==> src/rtl/alu_pkg.sv <==
// Shared definitions for the ALU opcode sequencer: opcodes,
// instruction field offsets and the sequencer state type.
package alu_pkg;

    localparam int ALU_DW = 4;
    localparam int ALU_RW = 2;
    localparam int ALU_IW = 4 + 3 * ALU_RW + 2 + ALU_DW;

    localparam logic [3:0] OP_NOT  = 4'h0;
    localparam logic [3:0] OP_SUB  = 4'h1;
    localparam logic [3:0] OP_ADD  = 4'h2;
    localparam logic [3:0] OP_AND  = 4'h3;
    localparam logic [3:0] OP_OR   = 4'h4;
    localparam logic [3:0] OP_XOR  = 4'h5;
    localparam logic [3:0] OP_XNOR = 4'h6;
    localparam logic [3:0] OP_MUL  = 4'h7;
    localparam logic [3:0] OP_DIV  = 4'h8;
    localparam logic [3:0] OP_SHL1 = 4'h9;
    localparam logic [3:0] OP_SHR1 = 4'hA;
    localparam logic [3:0] OP_INC  = 4'hB;
    localparam logic [3:0] OP_DEC  = 4'hC;
    localparam logic [3:0] OP_LAST = 4'hC;

    localparam int F_IMM_LSB = 0;
    localparam int F_CIN_BIT = ALU_DW;
    localparam int F_UIMM_BIT = ALU_DW + 1;
    localparam int F_RB_LSB = ALU_DW + 2;
    localparam int F_RA_LSB = ALU_DW + 2 + ALU_RW;
    localparam int F_RD_LSB = ALU_DW + 2 + 2 * ALU_RW;
    localparam int F_OP_LSB = ALU_DW + 2 + 3 * ALU_RW;

    typedef enum logic [1:0] {
        S_IDLE,
        S_ISSUE,
        S_CAPTURE,
        S_RESP
    } state_t;

endpackage

==> src/rtl/alu_seq_regfile.sv <==
// Small register file: two combinational read ports, a debug read
// port and one synchronous write port, cleared by async reset.
module alu_seq_regfile #(
    parameter int DW = 4,
    parameter int RW = 2
) (
    input  logic          clk,
    input  logic          rst_n,
    input  logic          i_we,
    input  logic [RW-1:0] i_waddr,
    input  logic [DW-1:0] i_wdata,
    input  logic [RW-1:0] i_raddr_a,
    input  logic [RW-1:0] i_raddr_b,
    input  logic [RW-1:0] i_dbg_sel,
    output logic [DW-1:0] o_rdata_a,
    output logic [DW-1:0] o_rdata_b,
    output logic [DW-1:0] o_dbg_data
);

    logic [DW-1:0] r_mem [2**RW];

    always_ff @(posedge clk or negedge rst_n) begin
        if (!rst_n) begin
            for (int i = 0; i < 2**RW; i++) begin
                r_mem[i] <= '0;
            end
        end else if (i_we) begin
            r_mem[i_waddr] <= i_wdata;
        end
    end

    assign o_rdata_a  = r_mem[i_raddr_a];
    assign o_rdata_b  = r_mem[i_raddr_b];
    assign o_dbg_data = r_mem[i_dbg_sel];

endmodule

==> src/rtl/alu_op_sequencer.sv <==
// Initiator side of the 4-bit ALU opcode interface: accepts an
// instruction, drives the external ALU, writes back and responds.
module alu_op_sequencer
    import alu_pkg::*;
#(
    parameter int DW = ALU_DW,
    parameter int RW = ALU_RW,
    localparam int IW = 4 + 3 * RW + 2 + DW
) (
    input  logic          clk,
    input  logic          rst_n,
    input  logic          in_valid,
    output logic          in_ready,
    input  logic [IW-1:0] in_instr,
    output logic [3:0]    alu_f,
    output logic [DW-1:0] alu_a,
    output logic [DW-1:0] alu_b,
    output logic [DW-1:0] alu_cin,
    input  logic [DW-1:0] alu_d,
    output logic          out_valid,
    input  logic          out_ready,
    output logic [DW-1:0] out_data,
    output logic [RW-1:0] out_rd,
    output logic          out_err,
    input  logic [RW-1:0] dbg_sel,
    output logic [DW-1:0] dbg_data
);

    state_t        r_state;
    state_t        w_next;
    logic [3:0]    r_f;
    logic [DW-1:0] r_a;
    logic [DW-1:0] r_b;
    logic [DW-1:0] r_cin;
    logic [DW-1:0] r_data;
    logic [RW-1:0] r_rd;
    logic          r_err;

    logic [3:0]    w_op;
    logic [RW-1:0] w_rd;
    logic [RW-1:0] w_ra;
    logic [RW-1:0] w_rb;
    logic          w_uimm;
    logic          w_cin;
    logic [DW-1:0] w_imm;
    logic [DW-1:0] w_rda;
    logic [DW-1:0] w_rdb;
    logic [DW-1:0] w_opb;
    logic          w_rej;
    logic          w_acc;
    logic          w_we;

    assign w_op   = in_instr[F_OP_LSB +: 4];
    assign w_rd   = in_instr[F_RD_LSB +: RW];
    assign w_ra   = in_instr[F_RA_LSB +: RW];
    assign w_rb   = in_instr[F_RB_LSB +: RW];
    assign w_uimm = in_instr[F_UIMM_BIT];
    assign w_cin  = in_instr[F_CIN_BIT];
    assign w_imm  = in_instr[F_IMM_LSB +: DW];

    assign w_opb = w_uimm ? w_imm : w_rdb;
    // Illegal opcodes and divide-by-zero never reach the ALU
    assign w_rej = (w_op > OP_LAST) || ((w_op == OP_DIV) && (w_opb == '0));
    assign w_acc = in_valid && (r_state == S_IDLE);

    alu_seq_regfile #(
        .DW(DW),
        .RW(RW)
    ) u_regfile (
        .clk       (clk),
        .rst_n     (rst_n),
        .i_we      (w_we),
        .i_waddr   (r_rd),
        .i_wdata   (alu_d),
        .i_raddr_a (w_ra),
        .i_raddr_b (w_rb),
        .i_dbg_sel (dbg_sel),
        .o_rdata_a (w_rda),
        .o_rdata_b (w_rdb),
        .o_dbg_data(dbg_data)
    );

    always_ff @(posedge clk or negedge rst_n) begin
        if (!rst_n) begin
            r_state <= S_IDLE;
        end else begin
            r_state <= w_next;
        end
    end

    always_comb begin
        w_next = r_state;
        unique case (r_state)
            S_IDLE: begin
                if (in_valid) begin
                    w_next = w_rej ? S_RESP : S_ISSUE;
                end
            end
            S_ISSUE:   w_next = S_CAPTURE;
            S_CAPTURE: w_next = S_RESP;
            S_RESP: begin
                if (out_ready) begin
                    w_next = S_IDLE;
                end
            end
            default:   w_next = S_IDLE;
        endcase
    end

    always_comb begin
        in_ready  = 1'b0;
        out_valid = 1'b0;
        w_we      = 1'b0;
        unique case (r_state)
            S_IDLE:    in_ready  = 1'b1;
            S_CAPTURE: w_we      = 1'b1;
            S_RESP:    out_valid = 1'b1;
            default:   in_ready  = 1'b0;
        endcase
    end

    always_ff @(posedge clk or negedge rst_n) begin
        if (!rst_n) begin
            r_f    <= '0;
            r_a    <= '0;
            r_b    <= '0;
            r_cin  <= '0;
            r_data <= '0;
            r_rd   <= '0;
            r_err  <= 1'b0;
        end else begin
            if (w_acc) begin
                r_rd <= w_rd;
                if (w_rej) begin
                    r_data <= '0;
                    r_err  <= 1'b1;
                end else begin
                    r_err <= 1'b0;
                    r_f   <= w_op;
                    r_a   <= w_rda;
                    r_b   <= w_opb;
                    r_cin <= {{(DW-1){1'b0}}, w_cin};
                end
            end
            if (r_state == S_CAPTURE) begin
                r_data <= alu_d;
            end
        end
    end

    assign alu_f    = r_f;
    assign alu_a    = r_a;
    assign alu_b    = r_b;
    assign alu_cin  = r_cin;
    assign out_data = r_data;
    assign out_rd   = r_rd;
    assign out_err  = r_err;

endmodule

==> config.mk <==
export PLATFORM = ihp-sg13g2
export DESIGN_NAME = alu_op_sequencer
export DESIGN_NICKNAME = d
export VERILOG_FILES = /design/src/rtl/alu_pkg.sv /design/src/rtl/alu_seq_regfile.sv /design/src/rtl/alu_op_sequencer.sv
export SDC_FILE = /design/constraint.sdc
export NUM_CORES = 1
export LEC_CHECK = 0
export ABC_AREA = 1
export ABC_CLOCK_PERIOD_IN_PS = 1590
export BUFFER_PORTS_ARGS = -buffer_cell sg13g2_buf_2
export CAP_MARGIN = 20
export CORE_MARGIN = 30
export CORE_UTILIZATION = 54
export CTS_CLUSTER_SIZE = 7
export DETAILED_ROUTE_END_ITERATION = 12
export PLACE_DENSITY = 0.85
export SYNTH_ARGS = -nofsm -noshare
export SYNTH_HDL_FRONTEND = slang
export SYNTH_SLANG_ARGS = --single-unit
==> constraint.sdc <==
create_clock -name clk -period 1.59 [get_ports clk]
set_clock_uncertainty 0.1 [all_clocks]
set_input_delay 0.0795 -clock clk [delete_from_list [all_inputs] [get_ports clk]]
set_output_delay 0.0795 -clock clk [all_outputs]
set_load 0.02 [all_outputs]
After elaboration in Yosys (flattened, before gate mapping)
Cells that the tools add are included.

storage, ports and cells
  register bits after elaboration = 38
  input port bits = 26
  output and inout port bits = 29

cells by class
  magnitude comparators = 6
  equal/unequal tests = 6
  mux-type cells = 24
  bitwise gates (word level) = 5
  reduce and logical (&&, ||, !) cells = 11

operator list
  operator            number
  $mux 4              11
  $bmux 4 s2          3
  $bwmux 16           1
  $ge 3x3->1 const B  4
  $not 2->3           4
  $demux 4 s2         1
  $pmux 2 s4          1
  $mux 2              3
  $reduce_and 2->1    3
  $eq 2x2->1 const B  2
  $eq 4x4->1 const B  1
  $gt 4x4->1 const B  1
  $logic_not 4->1     1
  $mux 1              4
  $ne 2x2->1 const B  2
  $reduce_bool 2->1   2
  $logic_and 1x1->1   3
  $lt 3x1->1 const B  1
  $eq 2x1->1 const B  1
  $logic_not 2->1     1
  $logic_or 1x1->1    1
  $not 1->1           1

Logic depth before layout (Yosys ltp)
Gate-level depths: netlist (run 1).

  word-level depth = 11
  gate-level depth with buffers = 15

By module
Synthesis (run 1) repeated with hierarchy kept, for this count alone.

unflattened totals
  cell total of the unflattened synthesis = 313
  area, all modules = 4,096.9 um^2

by module, submodules not included
  module            times used  cells each  area each (um^2)  sequential area each (um^2)
  alu_seq_regfile   1           197         2,177.3           783.8
  alu_op_sequencer  1           116         1,919.6           1,077.8

Worst setup path before layout (run 1)
No wires, ideal clock.

  path kind = register -> register
  start point = register u_regfile.r_mem[9] in the netlist's numbering
  end point = register r_a[0] (netlist: alu_a[0])
  arrival = 919 ps
  required time = 1,362 ps
  setup slack = 443 ps
  stages on the path, launching flop included = 14
  buffers on the path = 1
  cell sequence = dfrbpq_1 inv_1 nand2_1 nand3_1 nand2_2 nand2_2 nand2_2 nor2_1 nand3_1 nand2_2 nand2_2 nand2_2 buf_8 o21ai_1

on the way
  cells in the longest elaborated chain, start to end = 9

RTL lines
  what                                        RTL line                 RTL
  from (decl)                                 alu_seq_regfile.sv:20    logic [DW-1:0] r_mem [2**RW];
  from (signal, indexed assignment)           alu_seq_regfile.sv:28    r_mem[i_waddr] <= i_wdata;
  $bmux 4 s2                                  alu_seq_regfile.sv:33    assign o_rdata_b = r_mem[i_raddr_b];
  $mux 4 (implied by the code) (2 in series)  alu_seq_regfile.sv:33
  $mux 4                                      alu_op_sequencer.sv:61   assign w_opb = w_uimm ? w_imm : w_rdb;
  $logic_not 4->1                             alu_op_sequencer.sv:63   assign w_rej = (w_op > OP_LAST) || ((w_op == OP_DIV) && (w_opb == '0));
  $logic_and 1x1->1                           alu_op_sequencer.sv:63
  $logic_or 1x1->1                            alu_op_sequencer.sv:63
  $not 1->1 (no line)                         -
  $reduce_and 2->1 (no line)                  -
  to (signal assigned)                        alu_op_sequencer.sv:140  r_a <= w_rda;
  to (decl)                                   alu_op_sequencer.sv:32   logic [DW-1:0] r_a;

Every way passes these cells. The select of a mux whose other input is x is not followed.
A chain may end at the register's enable or synchronous reset.

Worst setup path in the final report (run 1)
  start point = register u_regfile.r_mem[13] in the netlist's numbering
  end point = register r_a[3] (netlist: alu_a[3])

The elaborated chain is that of the path after synthesis.

==> results of run 1 <==
==> logic make-up after synthesis <==
logic type / after synthesis / share of synthesized area
AOI/OAI and AO/OA: 64 / 0.162
buffers and inverters: 43 / 0.0873
DFF: 38 / 0.497
muxes: 2 / 0.00970
other: 1 / 0.00194
and+or+nand+nor: 108 / 0.242
==> report_power, final <==
part           internal (uW)  total [uW]  switching (uW)
clock network            211         416             205
logic                    464        1130             666
registers               1930        2160             233
==> routing by layer <==
| metal | share of wire | vias up | wire [um] |
|---|---|---|---|
| Metal1 | - | 1027 | - |
| Metal2 | 0.54 | 827 | 4370 |
| Metal3 | 0.43 | 60 | 3470 |
| Metal4 | 0.035 | 2 | 283 |
| Metal5 | 0.00061 | - | 5 |
==> cell usage after synthesis (2+ instances only) <==
| cell type | number | area share |
|---|---|---|
| inv_2 | 2 | 0.0039 |
| mux2_1 | 2 | 0.0097 |
| nand3_1 | 14 | 0.034 |
| nand2b_1 | 7 | 0.017 |
| nor2_1 | 4 | 0.0078 |
| nand2_2 | 16 | 0.047 |
| a21oi_1 | 15 | 0.036 |
| nor2_2 | 3 | 0.0087 |
| inv_1 | 31 | 0.045 |
| buf_8 | 2 | 0.013 |
| o21ai_1 | 38 | 0.092 |
| buf_1 | 7 | 0.014 |
| dfrbpq_1 | 38 | 0.50 |
| nand2_1 | 62 | 0.12 |
| a22oi_1 | 9 | 0.026 |
==> worst min-delay path by stage <==
stage | from | end | slack [ns] | cells past startpoint
6_report | in_instr[9] | alu_a[1] | 0.03 | 3
3_3_place_gp | out_ready | r_state[1] | 0.13 | 2
4_1_cts | in_instr[9] | alu_a[1] | 0.02 | 3
2_1_floorplan | out_ready | r_state[0] | 0.05 | 1
5_1_grt | in_instr[9] | alu_a[3] | 0.02 | 3
3_5_place_dp | out_ready | r_state[0] | 0.14 | 2
==> critical path, stage by stage (launching register included) <==
cell and delay, ns:
dfrbpq_2 0.20, inv_1 0.06, nand2_1 0.06, nand3_1 0.06
nand2_2 0.05, nand2_2 0.03, nand2_2 0.04, nor2_1 0.08
nand3_1 0.11, nand2_2 0.07, nand2_2 0.05, nand2_2 0.08
buf_1 0.19, nand2_1 0.09, o21ai_1 0.05
==> registers in the layout, indices dropped and copies added (netlist names), 2 cells and up <==
signal / count
u_regfile.r_mem: 16
alu_a: 4
alu_b: 4
alu_f: 4
out_data: 4
out_rd: 2
r_state: 2
==> stage by stage <==
step | area [um2] | hold slack (ns) | total power, uW | worst slack, ns | cells
after floorplan | 3760 | 0.0533 | 2830 | 0.443 | 258
after global placement | 4180 | 0.135 | 3250 | 0.193 | 313
after detailed placement | 4180 | 0.137 | 3280 | 0.107 | 313
after CTS | 4550 | 0.0174 | 3740 | 0.0740 | 338
after global routing | 4560 | 0.0221 | 3920 | 0.00707 | 339
final | 4560 | 0.0316 | 3710 | 0.133 | 339
==> timing repair <==
action	4_1_cts	5_1_grt
resized for setup	0	3
hold endpoints to repair	20	1
setup endpoints to repair	0	2
hold buffers	14	1
setup buffers	0	1
==> cell type report <==
| class | instances | area share |
|---|---|---|
| tie | 3 | 0.00477 |
| inverter | 33 | 0.0406 |
| clock buffer | 9 | 0.0286 |
| clock inverter | 2 | 0.00239 |
| sequential | 38 | 0.409 |
| multi-input combinational | 174 | 0.339 |
| timing repair buffer | 80 | 0.176 |
==> metrics.md, run 1 <==
| Metric | Value |
|---|---|
| Run status | finished clean |
| Clock buffer depth | 2 |
| CTS clock-pin slew for the worst setup and hold paths | 0.04 ns |
| Worst hold path type | input pin to flip-flop |
| Yosys Warn Count | 1 |
| Num ports | 55 |
| Commonest non-fill, non-tap cell in the layout | nand2_1 |
| Worst skew pair latency | about 0.23 ns |
| Tap Count | 0 |
| Worst Setup Path Type | flip-flop to flip-flop |
| GR peak layer | Metal2 |
| #FFs+latches synth | 38 |
| Fin util | 0.696 |
| RSZ-0062 raised after global routing | no |
| Drt pass-1 iters | 4 |
| Starting Density | 0.571 |
| CP startpoint | u_regfile.r_mem[13] |
| Post-route ant nets | 0 |
| H-tree depth | 3 |
| Slew margin rel. | 0.894 |
| Reg2reg end | alu_a[3] |
| Crit path DAT | 1.45 ns |
| Die X | 143 um |
| First-pass GRT wire length | 12.2 mm |
| GR Util Metal2 | 0.141 |
| Fin crit share | 0.916 |
| Sequential share of the synthesized area | 0.497 |
| Die H | 143 um |
| Sequential Area | 0.00187 mm2 |
| Critical register-to-register path startpoint | u_regfile.r_mem[13] |
| Root buf cell | buf_4 |
| Fin nets | 365 |
| Multi-input logic area | 0.00155 mm2 |
| CTS buffer count | 9 |
| Gr usage total | 0.0549 |
| Cell area after synthesis | 0.00374 mm2 |
| Core Region | between 0.006 and 0.007 mm2 |
| Max FO, Critical Path | 8 |
| Worst setup path endpoint | alu_a[3] |
| Main synth FF type | dfrbpq_1 |
| Final HPWL DP | 6.51 mm |
| Gpl congestion | 0.521 |
| P_leak | 0.155 uW |
| Vias in the first global route | 1891 |
| Post-synth cell types | 21 |
| Vias per cell | between 5 and 6 |
| Global routing usage on Metal4 | 0.000675 |
| Synth Instances | 256 |
| Routing usage on Metal3 | 0.0841 |
| Critical Path Source Type | flip-flop |
| Final Hold Fails | 0 |
| Max-fanout violation count | 0 |
| Area Overhead vs Synth | 21.9% |
| Port-buffer cells | slightly above 50 |
| Die ar. | 0.0205 mm2 |
| Final wirelength | 8.13 mm |
| Most frequent cells in the layout | 62 x nand2_1, 52 x buf_2, 38 x o21ai_1, 36 x dfrbpq_1, 32 x inv_1 |
| Total number of vias | 1916 |
| Peak supply drop | 20100 uV |
| Grt total ovfl | 0 |
| Depth of the most critical reg-to-reg path | 14 |
| Largest net degree at the start of global routing | 9 |
| Fin Setup TNS | 0 ns |
| Worst slew pin tran | 0.265 ns |
| Fillers | between 300 and 400 |
| Number of cell rows | 21 |
| Setup violators final | 0 |
| CP Capture Type | flip-flop |
| CTS tree | built |
| CTS Sinks | 38 |
| First-iteration detailed-routing DRC count | between 150 and 200 |
| Share of layout cells above drive strength 1 | 0.260 |
| CP Data Required Time | 1.59 ns |
| Slew Viols, Final | 0 |
| DRC | 0 |
| WL per Instance | 24.0 um |
| Initial antenna violation count | 0 |
| Highest clock rate | between 0.6 and 0.7 GHz |
| Final min period | 1.46 ns |
| # diodes | 0 |
| # Max-Cap Violations | 0 |
| Synth Area per Inst | approximately 15 um2 |
| PwrDens | 812 mW/mm2 |
| Reg-to-reg slack, setup | 0.13 ns |
(Power assumes the default switching activity.)
==> run 2, diff against run 1 <==
RECOVER_POWER = 50   (was default)
==> run 2 against run 1 <==
  * Combinational power fell by 4%
  * Maximum frequency is 0.28% lower
  * Die area unchanged
  * Cell area fell by 0.84%
  * Sequential share of layout area up 0.34 points
  * Final cell count is the same
  * Critical endpoint unchanged
  * Largest power group unchanged
==> metrics.md, run 2 (synthesized netlist as in run 1, its figures left out) <==
| Metric | Value |
|---|---|
| Starting Density | 0.571 |
| Number of cell rows | 21 |
| RSZ-0062 raised after global routing | no |
| Post-route cell area | 0.00453 mm2 |
| Depth of the most critical reg-to-reg path | 14 |
| Placed Instances | 313 |
| Vias per cell | 5.62 |
| Commonest non-fill, non-tap cell in the layout | nand2_1 |
| Net switching power figure | 1100 uW |
| Grt total ovfl | 0 |
| Die H | 143 um |
| Worst skew pair latency | 0.23 ns |
| Tap Count | 0 |
| Final wirelength | a little over 8 mm |
| Metal4 WL | 251 um |
| Worst hold path depth | 3 |
| Worst hold path type | input pin to flip-flop |
| Max FO, Critical Path | 8 |
| Final min period | ~1.5 ns |
| Multi-input logic area | 0.00155 mm2 |
| Final Hold Fails | 0 |
| Max FFs per register | 16 |
| CP Capture Type | flip-flop |
| P_leak | 0.154 uW |
| Seq pwr share | 0.590 |
| CP startpoint | u_regfile.r_mem[13] |
| Fin crit share | 0.919 |
| Slew margin rel. | 0.895 |
| Fin util | 0.690 |
| Fin nets | 365 |
| Crit path DAT | 1.46 ns |
| Layout Cells excl Fill | between 300 and 400 |
| WL Metal2 | 4.39 mm |
| Core Region | around 0.0066 mm2 |
| CP Data Required Time | ~1.6 ns |
| CTS clock-pin slew for the worst setup and hold paths | 0.04 ns |
| CTS buffer count | 9 |
| Port-buffer cells | 51 |
| Slew Viols, Final | 0 |
| PwrDens | 809 mW/mm2 |
| Critical Path Source Type | flip-flop |
| Largest net degree at the start of global routing | 9 |
| Metal3 WL | roughly 3.5 mm |
| Logic pwr share | 0.297 |
| Root buf cell | buf_4 |
| Peak supply drop | between 20000 and 25000 uV |
| Drt pass-1 iters | 4 |
| Gpl congestion | 0.521 |
| Critical register-to-register path startpoint | u_regfile.r_mem[13] |
| Vias in the first global route | between 1.5k and 2k |
| Sequential Area | 0.00187 mm2 |
| Post-route ant nets | 0 |
| Area Overhead vs Synth | 20.9% |
| Initial antenna violation count | 0 |
| Worst Setup Path Type | flip-flop to flip-flop |
| Dpl cell area | 0.00418 mm2 |
| Fin Setup TNS | 0 ns |
| WL per Instance | approximately 24 um |
| Total number of vias | around 1.9k |
| Hold wc startpoint | in_instr[9] |
| CTS Sinks | 38 |
| Max-fanout violation count | 0 |
| Clock share of power | 0.114 |
| Fillers | 332 |
| Register with the most flip-flops | u_regfile.r_mem |
| Sw frac | 0.301 |
| Highest clock rate | 0.684 GHz |
| Num ports | 55 |
| Worst slew pin tran | 0.264 ns |
| # Max-Cap Violations | 0 |
| Clock buffer depth | 2 |
| Most frequent cells in the layout | 62 x nand2_1, 38 x o21ai_1, 36 x dfrbpq_1, 35 x buf_1, 32 x inv_1 |
| Fin Hold WS | 0.0313 ns |
| First-iteration detailed-routing DRC count | 132 |
| First-pass GRT wire length | roughly 12 mm |
| Gr usage total | 0.0549 |
| Die ar. | 0.0205 mm2 |
| DRC | 0 |
| Final HPWL DP | between 6 and 7 mm |
| P_int | 2560 uW |
| Die X | between 100 and 150 um |
| Setup violators final | 0 |
| Share of layout cells above drive strength 1 | 0.198 |
| Run status | finished clean |
| CTS tree | built |
| # diodes | 0 |
| H-tree depth | 3 |
run 2: worst max-delay path, stage by stage (launching register included):
cell and delay (ns):
dfrbpq_2 0.20, inv_1 0.06, nand2_1 0.06, nand3_1 0.06, nand2_2 0.05, nand2_2 0.03
nand2_2 0.04, nor2_1 0.08, nand3_1 0.11, nand2_2 0.07, nand2_2 0.05, nand2_2 0.08
buf_1 0.19, nand2_1 0.09, o21ai_1 0.05
run 2: final cells by class:
type / instances / share of cell area
clock inverter: 2 / 0.00241
inverter: 33 / 0.0409
tie: 3 / 0.00481
sequential: 38 / 0.412
multi-input combinational: 174 / 0.342
timing repair buffer: 80 / 0.169
clock buffer: 9 / 0.0289
run 2: power by group through the flow:
stage / combinational, uW / clock, uW / sequential (uW)
5_1_grt: 1220 / 459 / 2190
6_report: 1090 / 416 / 2160
2_1_floorplan: 602 / 0 / 2230
3_3_place_gp: 1090 / 0 / 2170
4_1_cts: 1160 / 429 / 2160
3_5_place_dp: 1120 / 0 / 2160
run 2: worst paths after layout:
kind,slack (ns),end
setup / recovery,0.13,alu_a[3]
hold / removal,0.03,alu_a[1]
setup reg to reg,0.13,alu_a[3]
hold reg to reg,0.19,alu_a[1]
max in group asynchronous,0.52,alu_f[0]
min in group asynchronous,0.41,r_state[1]
run 2: repair_timing:
item | 4_1_cts | 5_1_grt
hold endpoints to repair | 20 | 1
resized for setup | 0 | 3
hold buffers | 14 | 1
setup buffers | 0 | 1
endpoints found under the setup margin | 0 | 2
run 2: per-layer routing:
| metal | track usage | share of wire | vias to the layer above |
|---|---|---|---|
| Metal1 | - | - | 1026 |
| Metal2 | 0.141 | 0.54 | 821 |
| Metal3 | 0.0841 | 0.43 | 57 |
| Metal4 | 0.000675 | 0.031 | 0 |
| Metal5 | 0 | 0 | - |
run 2: metrics by stage:
stage               total power (uW)  setup slack, ns
floorplan                       2830            0.443
global placement                3250            0.193
detailed placement              3280            0.107
CTS                             3740           0.0740
global route                    3870          0.00707
finish                          3660            0.129
==> run 3, diff against run 2 <==
ABC_CLOCK_PERIOD_IN_PS = default   (was 1590)
REMOVE_ABC_BUFFERS = 1   (was default)
==> run 3 against run 2 <==
  * Global-route usage fell by 0.19 points
  * Clock power rose by 2%
  * Non-clock buffer count did not move
  * Maximum frequency rose by 1.2%
  * Sequential power barely moved
  * Sequential cell count did not move
  * Largest cell class unchanged
==> metrics.md, run 3 (synthesized netlist as in run 1, its figures left out) <==
| Metric | Value |
|---|---|
| # diodes | 0 |
| Grt total ovfl | 0 |
| Place WS | 0.115 ns |
| Critical path's slowest cell | nor3_1 |
| Reg-to-reg slack, setup | 0.19 ns |
| Crit path depth | 7 |
| Fin crit share | 0.908 |
| First-iteration detailed-routing DRC count | 93 |
| PwrDens | around 800 mW/mm2 |
| Core Region | ~0.0066 mm2 |
| Final wirelength | 7.95 mm |
| Die H | approximately 140 um |
| Dpl cell area | 0.00419 mm2 |
| Worst setup path endpoint | out_data[0] |
| Placed Instances | between 300 and 400 |
| Vias in the first global route | 1935 |
| Gpl congestion | 0.516 |
| Setup violators final | 0 |
| Max FFs per register | 16 |
| Fin Setup TNS | 0 ns |
| Commonest non-fill, non-tap cell in the layout | nand2_1 |
| Critical register-to-register path startpoint | u_regfile.r_mem[7] |
| Post-route cell area | 0.00451 mm2 |
| Number of cell rows | 21 |
| Largest net degree at the start of global routing | 9 |
| Critical Path Source Type | input pin |
| Post-route ant nets | 0 |
| Reg2reg end | alu_a[3] |
| Root buf cell | buf_4 |
| Fillers | 332 |
| Port-buffer cells | 51 |
| Max-fanout violation count | 0 |
| Max FO, Critical Path | 6 |
| Tap Count | 0 |
| Gr usage total | 0.0531 |
| Final Hold Fails | 0 |
| Final worst setup slack | 0.147 ns |
| Drt pass-1 iters | 4 |
| CTS Sinks | 38 |
| Most frequent CP cell | nand3_1 |
| Vias per cell | 5.66 |
| CTS tree | built |
| Clock buffer depth | 2 |
| Area Overhead vs Synth | 20.6% |
| Crit path cell chain | dlygate4sd3_1 -> buf_2 -> inv_1 -> nor3_1 -> nand3_1 -> nand3_1 -> nand2_1 |
| Layout Cells excl Fill | 339 |
| Total number of vias | 1920 |
| Register with the most flip-flops | u_regfile.r_mem |
| Final min period | 1.44 ns |
| First-pass GRT wire length | ~12 mm |
| Final HPWL DP | about 6.5 mm |
| Top delay family on crit path | simple AND/OR/NAND/NOR gates |
| RSZ-0062 raised after global routing | no |
| Worst Setup Path Type | input pin to flip-flop |
| CTS buffer count | 9 |
| Worst hold path type | input pin to flip-flop |
| Crit path DAT | roughly 1.4 ns |
| Starting Density | 0.571 |
| # Max-Cap Violations | 0 |
| Slew margin rel. | 0.819 |
| CP startpoint | in_valid |
| WL per Instance | 23.4 um |
| CP Data Required Time | 1.58 ns |
| Fin nets | 365 |
| Worst skew pair latency | 0.22 ns |
| CP Capture Type | flip-flop |
| DRC | 0 |
| P_leak | 0.153 uW |
| Worst slew pin tran | 0.453 ns |
| Depth of the most critical reg-to-reg path | 14 |
| Crit-path max cell delay | 0.36 ns |
| Initial antenna violation count | 0 |
| Num ports | 55 |
| Run status | finished clean |
| Die X | 143 um |
| Fin util | 0.689 |
| Die ar. | 0.0205 mm2 |
| Peak supply drop | 6410 uV |
| WP buf/inv | 3 |
| CTS clock-pin slew for the worst setup and hold paths | about 0.04 ns |
| Slew Viols, Final | 0 |
| Highest clock rate | 0.693 GHz |
| H-tree depth | 3 |
| Share of layout cells above drive strength 1 | 0.186 |
| Most frequent cells in the layout | 62 x nand2_1, 38 x o21ai_1, 37 x buf_1, 36 x dfrbpq_1, 33 x inv_1 |
[run 3: cell count changes in the layout (fill, tap and decap cells not counted)]
| cell | previous run | this run |
|---|---|---|
| inv_1 | 32 | 33 |
| buf_2 | 31 | 29 |
| inv_2 | 3 | 2 |
| nor3_2 | 1 | 0 |
| nor3_1 | 0 | 1 |
| buf_1 | 35 | 37 |
[run 3: metrics by stage]
step                      hold slack [ns]  total power [uW]
after global placement              0.124              3250
after global routing               0.0346              3870
after CTS                          0.0242              3740
after detailed placement            0.127              3300
after floorplan                    0.0533              2800
final                              0.0423              3660
[run 3: tightest hold or removal path, cell delays in order]
cell and delay [ns]:
buf_2 0.10, a22oi_1 0.09, o21ai_1 0.06
[run 3: worst min path at each step]
stage | startpoint | to | slack (ns) | cells after the start
3_5_place_dp | out_ready | r_state[0] | 0.13 | 2
2_1_floorplan | out_ready | r_state[0] | 0.05 | 1
5_1_grt | in_instr[1] | alu_b[1] | 0.03 | 5
4_1_cts | in_instr[9] | alu_a[1] | 0.02 | 3
3_3_place_gp | out_ready | r_state[0] | 0.12 | 2
6_report | in_instr[9] | alu_a[1] | 0.04 | 3
[run 3: layout make-up]
cell class / instances / area [um2] / area share
clock buffer: 9 / 131 / 0.0290
clock inverter: 2 / 10.9 / 0.00241
inverter: 33 / 183 / 0.0406
multi-input combinational: 174 / 1540 / 0.341
sequential: 38 / 1870 / 0.413
tie: 3 / 21.8 / 0.00483
timing repair buffer: 80 / 760 / 0.168
[run 3: power by group]
| part | internal (uW) | switching, uW |
|---|---|---|
| Sequential | 1930 | 225 |
| Combinational | 414 | 666 |
| Clock | 211 | 213 |
[run 3: timing repair]
action / CTS / global route
gates resized for setup: 0 / 2
hold buffers: 15 / 0
setup buffers: 0 / 0
hold endpoints to repair: 19 / 0
setup endpoints to repair: 0 / 1
[run 3: layer usage]
| metal | wire [um] | vias up | GRT usage |
|---|---|---|---|
| Metal1 | - | 1021 | - |
| Metal2 | 4130 | 853 | 0.126 |
| Metal3 | 3610 | 46 | 0.0896 |
| Metal4 | 211 | 0 | 0 |
| Metal5 | 0 | - | 0 |
